<file path="src/rtl/player_pkg.sv">
// Shared types and helpers for the player lane controller family.
package player_pkg;

  typedef enum logic [1:0] {DIR_NONE, DIR_LEFT, DIR_RIGHT} dir_t;
  typedef enum logic [1:0] {RPT_IDLE, RPT_HOLD, RPT_REPEAT} rpt_state_t;

  function automatic int cnt_w(input int delay, input int rate);
    int m;
    m = (delay > rate) ? delay : rate;
    return $clog2(m + 1);
  endfunction

  // Opposing buttons cancel each other out.
  function automatic dir_t decode_dir(input logic l, input logic r);
    case ({l, r})
      2'b10:   return DIR_LEFT;
      2'b01:   return DIR_RIGHT;
      default: return DIR_NONE;
    endcase
  endfunction

endpackage

</file>
<file path="src/rtl/lane_step.sv">
// Combinational single-lane move: next position plus moved/blocked flags.
module lane_step import player_pkg::*; #(
  parameter int NUM_LANES = 3,
  parameter int POS_W     = 5,
  parameter int WRAP      = 0
) (
  input  logic [POS_W-1:0] pos,
  input  dir_t             dir,
  output logic [POS_W-1:0] next_pos,
  output logic             moved,
  output logic             blocked
);

  localparam logic [POS_W-1:0] LAST = POS_W'(NUM_LANES - 1);

  always_comb begin
    next_pos = pos;
    moved    = 1'b0;
    blocked  = 1'b0;
    case (dir)
      DIR_LEFT: begin
        if (pos == LAST) begin
          if (WRAP != 0) begin
            next_pos = '0;
            moved    = 1'b1;
          end else begin
            blocked  = 1'b1;
          end
        end else begin
          next_pos = pos + 1'b1;
          moved    = 1'b1;
        end
      end
      DIR_RIGHT: begin
        if (pos == '0) begin
          if (WRAP != 0) begin
            next_pos = LAST;
            moved    = 1'b1;
          end else begin
            blocked  = 1'b1;
          end
        end else begin
          next_pos = pos - 1'b1;
          moved    = 1'b1;
        end
      end
      default: ;
    endcase
  end

endmodule

</file>
<file path="src/rtl/player_lane_ctrl.sv">
// Player lane controller: press edge detect, one-deep pending move, hold-to-repeat.
module player_lane_ctrl import player_pkg::*; #(
  parameter int NUM_LANES    = 3,
  parameter int POS_W        = 5,
  parameter int WRAP         = 0,
  parameter int START_LANE   = NUM_LANES / 2,
  parameter int REPEAT_DELAY = 8,
  parameter int REPEAT_RATE  = 3
) (
  input  logic             clk,
  input  logic             reset,
  input  logic             game_Over,
  input  logic             update_player,
  input  logic             left,
  input  logic             right,
  output logic [POS_W-1:0] player_pos,
  output logic             moved,
  output logic             blocked,
  output logic             at_left_edge,
  output logic             at_right_edge
);

  localparam int CW = cnt_w(REPEAT_DELAY, REPEAT_RATE);
  localparam logic [CW-1:0] DELAY_LD = CW'(REPEAT_DELAY - 1);
  localparam logic [CW-1:0] RATE_LD  = CW'(REPEAT_RATE - 1);

  logic [POS_W-1:0] pos_q, pos_d, step_pos;
  logic             moved_q, moved_d, blocked_q, blocked_d;
  logic             step_mv, step_bk;
  dir_t             dir, prev_dir_q, prev_dir_d, pending_q, pending_d;
  dir_t             press_req, req;
  rpt_state_t       state_q, state_d;
  logic [CW-1:0]    cnt_q, cnt_d;
  logic             tick, new_press, rpt_fire;

  always_comb begin
    dir        = decode_dir(left, right);
    prev_dir_d = dir;
    tick       = update_player & ~game_Over;
    new_press  = (dir != DIR_NONE) && (dir != prev_dir_q);
    press_req  = new_press ? dir : pending_q;
    rpt_fire   = (state_q != RPT_IDLE) && (cnt_q == '0);
    req        = DIR_NONE;
    if (tick) begin
      if (press_req != DIR_NONE) req = press_req;
      else if (rpt_fire)         req = dir;
    end
  end

  lane_step #(
    .NUM_LANES (NUM_LANES),
    .POS_W     (POS_W),
    .WRAP      (WRAP)
  ) u_step (
    .pos      (pos_q),
    .dir      (req),
    .next_pos (step_pos),
    .moved    (step_mv),
    .blocked  (step_bk)
  );

  always_comb begin
    pos_d     = step_pos;
    moved_d   = step_mv;
    blocked_d = step_bk;

    // A press arriving with the tick is consumed directly, so the buffer empties too.
    pending_d = pending_q;
    if (game_Over || tick) pending_d = DIR_NONE;
    else if (new_press)    pending_d = dir;

    state_d = state_q;
    cnt_d   = cnt_q;
    if (game_Over || dir == DIR_NONE) begin
      state_d = RPT_IDLE;
      cnt_d   = '0;
    end else if (tick) begin
      if (press_req != DIR_NONE) begin
        if (press_req == dir) begin
          state_d = RPT_HOLD;
          cnt_d   = DELAY_LD;
        end else begin
          state_d = RPT_IDLE;
          cnt_d   = '0;
        end
      end else if (state_q != RPT_IDLE) begin
        if (cnt_q == '0) begin
          state_d = RPT_REPEAT;
          cnt_d   = RATE_LD;
        end else begin
          cnt_d   = cnt_q - 1'b1;
        end
      end
    end
  end

  always_ff @(posedge clk or negedge reset) begin
    if (!reset) begin
      pos_q      <= POS_W'(START_LANE);
      moved_q    <= 1'b0;
      blocked_q  <= 1'b0;
      prev_dir_q <= DIR_NONE;
      pending_q  <= DIR_NONE;
      state_q    <= RPT_IDLE;
      cnt_q      <= '0;
    end else begin
      pos_q      <= pos_d;
      moved_q    <= moved_d;
      blocked_q  <= blocked_d;
      prev_dir_q <= prev_dir_d;
      pending_q  <= pending_d;
      state_q    <= state_d;
      cnt_q      <= cnt_d;
    end
  end

  assign player_pos    = pos_q;
  assign moved         = moved_q;
  assign blocked       = blocked_q;
  assign at_left_edge  = (pos_q == POS_W'(NUM_LANES - 1));
  assign at_right_edge = (pos_q == '0);

endmodule

</file>
<file path="config.mk">
export PLATFORM = asap7
export DESIGN_NAME = player_lane_ctrl
export DESIGN_NICKNAME = d
export VERILOG_FILES = /design/src/rtl/player_pkg.sv /design/src/rtl/lane_step.sv /design/src/rtl/player_lane_ctrl.sv
export SDC_FILE = /design/constraint.sdc
export NUM_CORES = 1
export LEC_CHECK = 0
export BUFFER_PORTS_ARGS = -buffer_cell BUFx2_ASAP7_75t_R
export CORE_MARGIN = 1
export CORE_UTILIZATION = 58
export CORNER = TC
export CTS_CLUSTER_DIAMETER = 25
export DETAILED_ROUTE_END_ITERATION = 12
export HOLD_SLACK_MARGIN = 5.0
export PLACE_DENSITY = 0.89
export SKIP_CTS_REPAIR_TIMING = 1
export SLEW_MARGIN = 0
export SYNTH_ARGS = -nofsm -noshare
export SYNTH_HDL_FRONTEND = slang
export SYNTH_HIERARCHICAL = 1
export SYNTH_MINIMUM_KEEP_SIZE = 0
export SYNTH_SLANG_ARGS = --single-unit
</file>
<file path="constraint.sdc">
# times in ps, capacitances in fF
create_clock -name clk -period 460 [get_ports clk]
set_input_delay 69 -clock clk [delete_from_list [all_inputs] [get_ports clk]]
set_output_delay 69 -clock clk [all_outputs]
set_load 2 [all_outputs]
</file>
Yosys cells after proc, flatten, opt, wreduce, memory -nomap -nowiden
Cells that the tools add are included.

storage, ports and cells
  output and inout port bits = 9
  bits in latches = 0
  memories kept = 0
  RAM bits = 0
  word-level logic and storage cells = 65
  bits in read-only memories = 0
  register bits after elaboration = 17

cells by class
  add/subtract/negate cells = 3
  div/mod/pow operators = 0
  muxes and demuxes = 27
  reduce and logical (&&, ||, !) cells = 17
  $lt $le $gt $ge = 0
  multiply operators = 0
  shifts and indexed selects = 0
  equal/unequal tests = 9
  bitwise gates (word level) = 2

operators with widths
  cell                                                 number
  2-to-1 mux 2 bit                                     10
  2-to-1 mux 4 bit                                     5
  2-to-1 mux 5 bit                                     2
  one-hot mux 5 bit (2 select lines)                   1
  nonzero test 2 bit                                   5
  AND reduction 3 bit                                  2
  nonzero test 3 bit                                   2
  adder 5 x 1 -> 5 bit, second input constant          1
  equality test 5 x 2 -> 1 bit, second input constant  1
  zero test 5 bit                                      1
  2-to-1 mux 1 bit                                     5
  subtractor 5 x 1 -> 5 bit, second input constant     1
  equality test 2 x 1 -> 1 bit, second input constant  2
  equality test 2 bit, second input constant           2
  zero test 4 bit                                      1
  inequality test 2 bit, second input constant         2
  one-hot mux 1 bit (2 select lines)                   2
  one-hot mux 2 bit (2 select lines)                   1
  subtractor 4 x 1 -> 4 bit, second input constant     1
  2-to-1 mux 3 bit                                     1
  equality test 2 bit                                  1
  logical AND 1 bit                                    2
  zero test 2 bit                                      1
  logical OR 1 bit                                     2
  4 further kinds                                      4

Longest topological paths before layout
Gate-level depths: netlist of run 1.

  depth after elaboration = 11
  mapped depth = 10
  depth with buffers taken out = 9

Hierarchy
Netlist of run 1, hierarchy kept.

by module, submodules not included
  module            instances  area an instance (um^2)  cells each  sequential area each (um^2)
  player_lane_ctrl  1          14.697                   101         6.444
  lane_step         1          4.126                    41          0.000

Worst setup path after synthesis of run 1
No wires, ideal clock.

  path type = flip-flop to flip-flop
  start = register prev_dir_q[1]
  end = register pos_q[4], in the netlist player_pos[4]
  stages on the path, launching flop included = 11
  library setup time = 8.8 ps
  setup slack = 129.0 ps
  period minus slack after synthesis = 331.0 ps
  arrival = 322.2 ps
  data required time = 451.2 ps
  path through = DFFASRHQNx1 > INVx1 > AO22x1 > AO22x1 > AO21x1 > AOI21x1 > BUFx3 > INVx2 > AND5x1 > XNOR2x2 > AO21x1

between the ends
  elaborated cells on any way between the ends = 13

RTL lines
  item                                                                        line                     text
  from (decl)                                                                 player_lane_ctrl.sv:30   dir_t dir, prev_dir_q, prev_dir_d, pending_q, pending_d;
  from (signal assigned)                                                      player_lane_ctrl.sv:110  prev_dir_q <= prev_dir_d;
  inequality test 2 bit (*)                                                   player_lane_ctrl.sv:40   new_press = (dir != DIR_NONE) && (dir != prev_dir_q);
  logical AND 1 bit (*)                                                       player_lane_ctrl.sv:40
  2-to-1 mux 2 bit (*)                                                        --
  nonzero test 2 bit                                                          player_lane_ctrl.sv:45   if (press_req != DIR_NONE) req = press_req;
  2-to-1 mux 2 bit (*)                                                        player_lane_ctrl.sv:45
  2-to-1 mux 2 bit (*)                                                        player_lane_ctrl.sv:44   if (tick) begin
  via req[1]                                                                  player_lane_ctrl.sv:31   dir_t press_req, req;
  equality test 2 bit / equality test 2 x 1 -> 1 bit (equally long branches)  lane_step.sv:20          case (dir)
  one-hot mux 5 bit (2 select lines) (*)                                      lane_step.sv:20
  via pos_d[4]                                                                player_lane_ctrl.sv:27   logic [POS_W-1:0] pos_q, pos_d, step_pos;
  to (signal assigned)                                                        player_lane_ctrl.sv:99   pos_q <= POS_W'(START_LANE);
  to (signal assigned)                                                        player_lane_ctrl.sv:107  pos_q <= pos_d;
  to (decl)                                                                   player_lane_ctrl.sv:27

Mark *: on every way through the listed nets, which the timed path passes. The rest lies on a longest branch.
A chain may end at the register's enable or synchronous reset.

Worst setup path after layout of run 1
Same ends and word-level chain as after synthesis.

==> impl_metrics.tcl, run 1 <==
set metrics [dict create \
    status "finished clean" \
    gp_congestion 0.476 \
    fin_setup_tns_ps 0 \
    firstDrtPassIters 3 \
    synth.distinct_cells 35 \
    die_w_um 7.70 \
    synth-adder-area-share_pct 0 \
    skew_ps 3.65 \
    synthToLayoutAreaGrowth_pct 15.4 \
    drv_slew 0 \
    rows 20 \
    synth_common_cells "25 x INVx1, 17 x DFFASRHQNx1, 8 x AO21x1" \
    drive_gt1_share_pct 27.5 \
    max-cap-violations 0 \
    reg2regPathDepth 9 \
    hold_path_class "input port to async pin" \
    cp-end-kind "flop" \
    fp.dieH_um 7.70 \
    yosysSeqAreaShare_pct 34.2 \
    start_util_pct 61.5 \
    synth_compound_area_share_pct 30.0 \
    dp_hpwl_um 266 \
    io_pins 15 \
    grt.overflow.total 0 \
    cp_data_required_time_ps 489 \
    coreArea_um2 30.6 \
    track_usage_pct 7.07 \
    die-area_um2 59.2 \
    r2r-end "player_pos[4]" \
    setup_viol 0 \
    nets 178 \
    yosysTopAreaCellShare_pct 34.2 \
    power.density_mw_per_mm2 8000 \
    clk_pin_slew_worst_paths_ps 30 \
    cts_tree "done" \
    ys_ff_latch 17 \
    worst_ep_arrival_time_ps 389 \
    cts_made_buffers 3 \
    ant_nets 0 \
    synth_area_um2 18.8 \
    avgViaCountPerCell 6.57 \
    port_buffers 14 \
    grt_pass1_wl_um 547 \
    drt_iter0_drc 27 \
    avgSynthCellArea_um2 0.133 \
    leakage_nw 13.9 \
    ys.flop_type "DFFASRHQNx1" \
    wire_per_inst_um 1.53 \
    yosys.area_share.xor_xnor_pct 3.49 \
    ys_top_cells_by_area "DFFASRHQNx1 34%, INVx1 5.8%, AO21x1 3.7%, AOI21x1 3.7%, NOR3x1 3.4%" \
    totalWireLength_um 322 \
    htree_levels 1 \
    synthCells 142 \
    slew_headroom_pct 70.6 \
    synth_most_common_cell "INVx1" \
    fmax_mhz 2780 \
    clk_latency_ps 45 \
    total_power_mw 0.174 \
    cts_root_buf "BUFx2" \
    diodes 0 \
    cp_max_fo 8 \
    clk_path_buf_depth 2 \
    grt_pass1_vias 1284 \
    grt_max_degree 18 \
    worst_slew_pin_slew_ps 94.1 \
    cp-start-kind "flop" \
    hold_viol 0 \
    fin_crit_sh_pct 78.3 \
    fin_crit_ps 360 \
    synth_comb_area_leader "compound AO/OA/AOI/OAI gates" \
    reg2reg_setup_slack_ps 100 \
    cts.sinks 17 \
    yosys_warnings 33 \
    yosys.area_share.simple_pct 23.5 \
    drc 0 \
    synth_top_area_cell "DFFASRHQNx1" \
    ir_worst_vdd_uv 5450 \
    synthArstFlopShare_pct 100 \
    vias 1386 \
    hold_ws_ps 26.3 \
    rsz0062_at_grt "false" \
    path_class "flop to flop" \
    r2r-start "prev_dir_q[1]" \
]
==> area by class of cell <==
type                            count  area [um^2]
Fill cell                         158         8.89
Tap cell                           40         1.17
Timing Repair Buffer               14         1.02
Clock buffer                        4        0.423
Sequential cell                    17         6.44
Inverter                           27         1.21
Tie cell                           17        0.744
Multi-Input combinational cell     92         10.7
==> sequential cells by signal, summed over array words and instances (netlist names) <==
register / count
pending_q: 2
cnt_q: 4
moved: 1
prev_dir_q: 2
blocked: 1
state_q: 2
player_pos: 5
==> critical path, cell delays in order, from the launching register on <==
cell	delay (ps)
DFFASRHQNx1	82
INVx1	33
AO22x1	29
AO22x1	22
AO21x1	23
AOI21x1	32
INVx2	23
AND5x1	50
XNOR2x2	30
AO21x1	18
==> worst max-delay path by stage <==
stage	slack, ps	start	depth (start not counted)	end
floorplan	129	prev_dir_q[1]	10	player_pos[4]
global placement	103	left	9	player_pos[4]
detailed placement	97	left	9	player_pos[4]
CTS	104	prev_dir_q[1]	9	player_pos[4]
global route	91	prev_dir_q[1]	9	player_pos[4]
finish	100	prev_dir_q[1]	9	player_pos[4]
==> metal layers <==
metal,vias up,global-route usage [%],wire [um]
M1,539,-,-
M2,756,14.8,109
M3,75,15.1,170
M4,16,2.19,27
M5,0,2.16,14
M6,0,0,0
M7,-,0,0
==> stage by stage <==
step | utilization [%] | std cells | setup WS, ps | area [um^2]
2_1_floorplan | - | 158 | 129 | 19.5
3_3_place_gp | 69.6 | 207 | 103 | 21.3
3_5_place_dp | 69.6 | 207 | 97.1 | 21.3
4_1_cts | 71.0 | 211 | 104 | 21.7
5_1_grt | 71.0 | 211 | 91.4 | 21.7
6_report | 71.0 | 211 | 99.9 | 21.7
==> logic make-up after synthesis <==
family	Yosys count
compound gates	43
xor+xnor	4
buf+inv	32
flops	17
other cells	1
simple gates	45
==> cell usage in the layout (no fill, tap or decap), drive strengths merged, types with 5 or more instances in the layout <==
cell type	Yosys	layout
AO21	9	9
OR3	7	7
NAND2	5	5
OA21	5	5
AND2	7	7
DFFASRHQN	17	17
INV	27	27
AND5	5	5
AOI21	6	6
BUF	5	18
NOR2	5	5
TIEHI	1	17
AND3	7	7
==> report_power, final <==
group | switching, mW | internal (mW)
sequential | 0.00757 | 0.0454
clock | 0.0141 | 0.0158
combinational | 0.0535 | 0.0374
Note: power is estimated with default switching activity, not from simulation.
==> inputs of run 2 (changes only) <==
--- a/config.mk
+++ b/config.mk
@@ -7,12 +7,12 @@
 export LEC_CHECK = 0
 export BUFFER_PORTS_ARGS = -buffer_cell BUFx2_ASAP7_75t_R
 export CORE_MARGIN = 1
-export CORE_UTILIZATION = 58
+export CORE_UTILIZATION = 53
 export CORNER = TC
 export CTS_CLUSTER_DIAMETER = 25
 export DETAILED_ROUTE_END_ITERATION = 12
 export HOLD_SLACK_MARGIN = 5.0
-export PLACE_DENSITY = 0.89
+export PLACE_DENSITY = 0.86
 export SKIP_CTS_REPAIR_TIMING = 1
 export SLEW_MARGIN = 0
 export SYNTH_ARGS = -nofsm -noshare
==> constraint.sdc (replaced) <==
# times in ps, capacitances in fF
create_clock -name clk -period 300 [get_ports clk]
set_input_delay 45 -clock clk [delete_from_list [all_inputs] [get_ports clk]]
set_output_delay 45 -clock clk [all_outputs]
set_load 2 [all_outputs]
==> run 2 against run 1 <==
The flow now finishes with violations (setup timing). Final area rose by 13%. Routed wire length increased by 15%. Clock-buffer cell count is the same. Non-clock buffer count grew 28. Die area rose by 7.0%. Flip-flop and latch count unchanged. Fmax rose by 11%. Utilization rose by 2.6 points. Clock power is 54% higher. Critical endpoint unchanged. Largest cell class unchanged.
==> impl_metrics.tcl, run 2 (synthesis results as in run 1) <==
set metrics [dict create \
    grt.overflow.total 0 \
    drt_iter0_drc 33 \
    skew_ps 3.94 \
    ant_nets 0 \
    hold_viol 0 \
    cts_tree "done" \
    cts.sinks 17 \
    track_usage_pct 7.50 \
    cp-start-kind "flop" \
    io_pins 15 \
    fin_crit_ps 324 \
    grt_pass1_wl_um 605 \
    fin_setup_tns_ps -109 \
    cp_max_fo 7 \
    wire_per_inst_um 1.54 \
    fin_ws_ps -24.4 \
    largest_register_ffs 5 \
    drc 0 \
    fin_area_um2 24.6 \
    max-cap-violations 0 \
    totalWireLength_um 371 \
    port_buffers 14 \
    slew_headroom_pct 69.7 \
    drv_slew 0 \
    coreArea_um2 33.4 \
    cts_made_buffers 3 \
    utilization_pct 73.6 \
    place_ws_ps -27.4 \
    diodes 0 \
    clk_path_buf_depth 2 \
    worst_slew_pin_slew_ps 96.8 \
    total_power_mw 0.281 \
    leakage_nw 18.2 \
    drive_gt1_share_pct 39.2 \
    grt_pass1_vias 1476 \
    p_sw_mw 0.120 \
    firstDrtPassIters 3 \
    status "finished with violations" \
    htree_levels 1 \
    fmax_mhz 3080 \
    num-fill-cells 158 \
    setup_viol 6 \
    pwr-share-seq_pct 28.2 \
    start_util_pct 56.4 \
    fin_crit_sh_pct 108 \
    placed_area_um2 23.5 \
    nets 206 \
    die_w_um 7.96 \
    sw_frac_of_total_pct 42.6 \
    vias 1501 \
    p_clk_share_pct 16.4 \
    ir_worst_vdd_uv 11400 \
    synthToLayoutAreaGrowth_pct 30.4 \
    layout_commonest_cell "BUFx3" \
    clk_latency_ps 45 \
    cp_data_required_time_ps 329 \
    power.density_mw_per_mm2 11500 \
    hold_path_class "input port to async pin" \
    worst_ep_arrival_time_ps 353 \
    fp.dieH_um 7.96 \
    dp_hpwl_um 290 \
    clk_pin_slew_worst_paths_ps 30 \
    cp-end-kind "flop" \
    violations "setup timing" \
    cts_root_buf "BUFx2" \
    rsz0062_at_grt "true" \
    gp_congestion 0.475 \
    comb_power_share_pct 55.4 \
    die-area_um2 63.3 \
    p_int_mw 0.161 \
    avgViaCountPerCell 6.23 \
    final_cell_mix "25 x BUFx3, 24 x INVx1, 18 x BUFx2, 17 x DFFASRHQNx1, 17 x TIEHIx1" \
    rows 21 \
    path_class "flop to flop" \
    grt_max_degree 18 \
]
## run 2: power groups by stage
stage	clock network [mW]	logic [mW]	registers, mW
finish	0.0461	0.156	0.0795
global route	0.0477	0.163	0.0805
CTS	0.0460	0.153	0.0795
detailed placement	0	0.153	0.0813
global placement	0	0.149	0.0804
floorplan	0	0.118	0.0808
## run 2: area by class of cell
| type | count | area (um^2) | share of cell area (%) |
|---|---|---|---|
| inverter | 27 | 1.24 | 5.05 |
| tap | 42 | 1.22 | 4.99 |
| multi-input combinational | 92 | 10.9 | 44.4 |
| clock buffer | 4 | 0.423 | 1.72 |
| tie | 17 | 0.744 | 3.03 |
| sequential | 17 | 6.44 | 26.2 |
| timing repair buffer | 42 | 3.57 | 14.5 |
## run 2: per-layer routing
metal | wire [um] | vias to the layer above | global-route usage [%]
M4 | 32 | 10 | 1.84
M6 | 0 | 0 | 0
M7 | 0 | - | 0
M3 | 214 | 86 | 18.0
M5 | 6 | 0 | 1.42
M2 | 118 | 810 | 14.7
M1 | - | 595 | -
## run 2: final timing paths
kind,startpoint,end,slack [ps],depth (start not counted)
max in group asynchronous,reset,player_pos[0],238,2
min reg2reg,cnt_q[2],cnt_q[2],71,2
min,reset,cnt_q[1],17,2
max,prev_dir_q[1],player_pos[4],-24,9
min in group clk,update_player,pending_q[0],30,3
max reg2reg,prev_dir_q[1],player_pos[4],-24,9
## run 2: through the flow
stage	instances	hold slack, ps
6_report	241	17.4
5_1_grt	241	18.2
4_1_cts	234	3.28
3_5_place_dp	230	56.7
3_3_place_gp	230	56.0
2_1_floorplan	158	18.3
## run 2: critical path: stages (launching register included)
cell         delay, ps
DFFASRHQNx1         74
INVx2               17
AO22x1              27
AO22x1              25
AO21x1              27
AOI21x1             36
INVx3               20
AND5x2              32
XNOR2x2             30
AO21x1              18
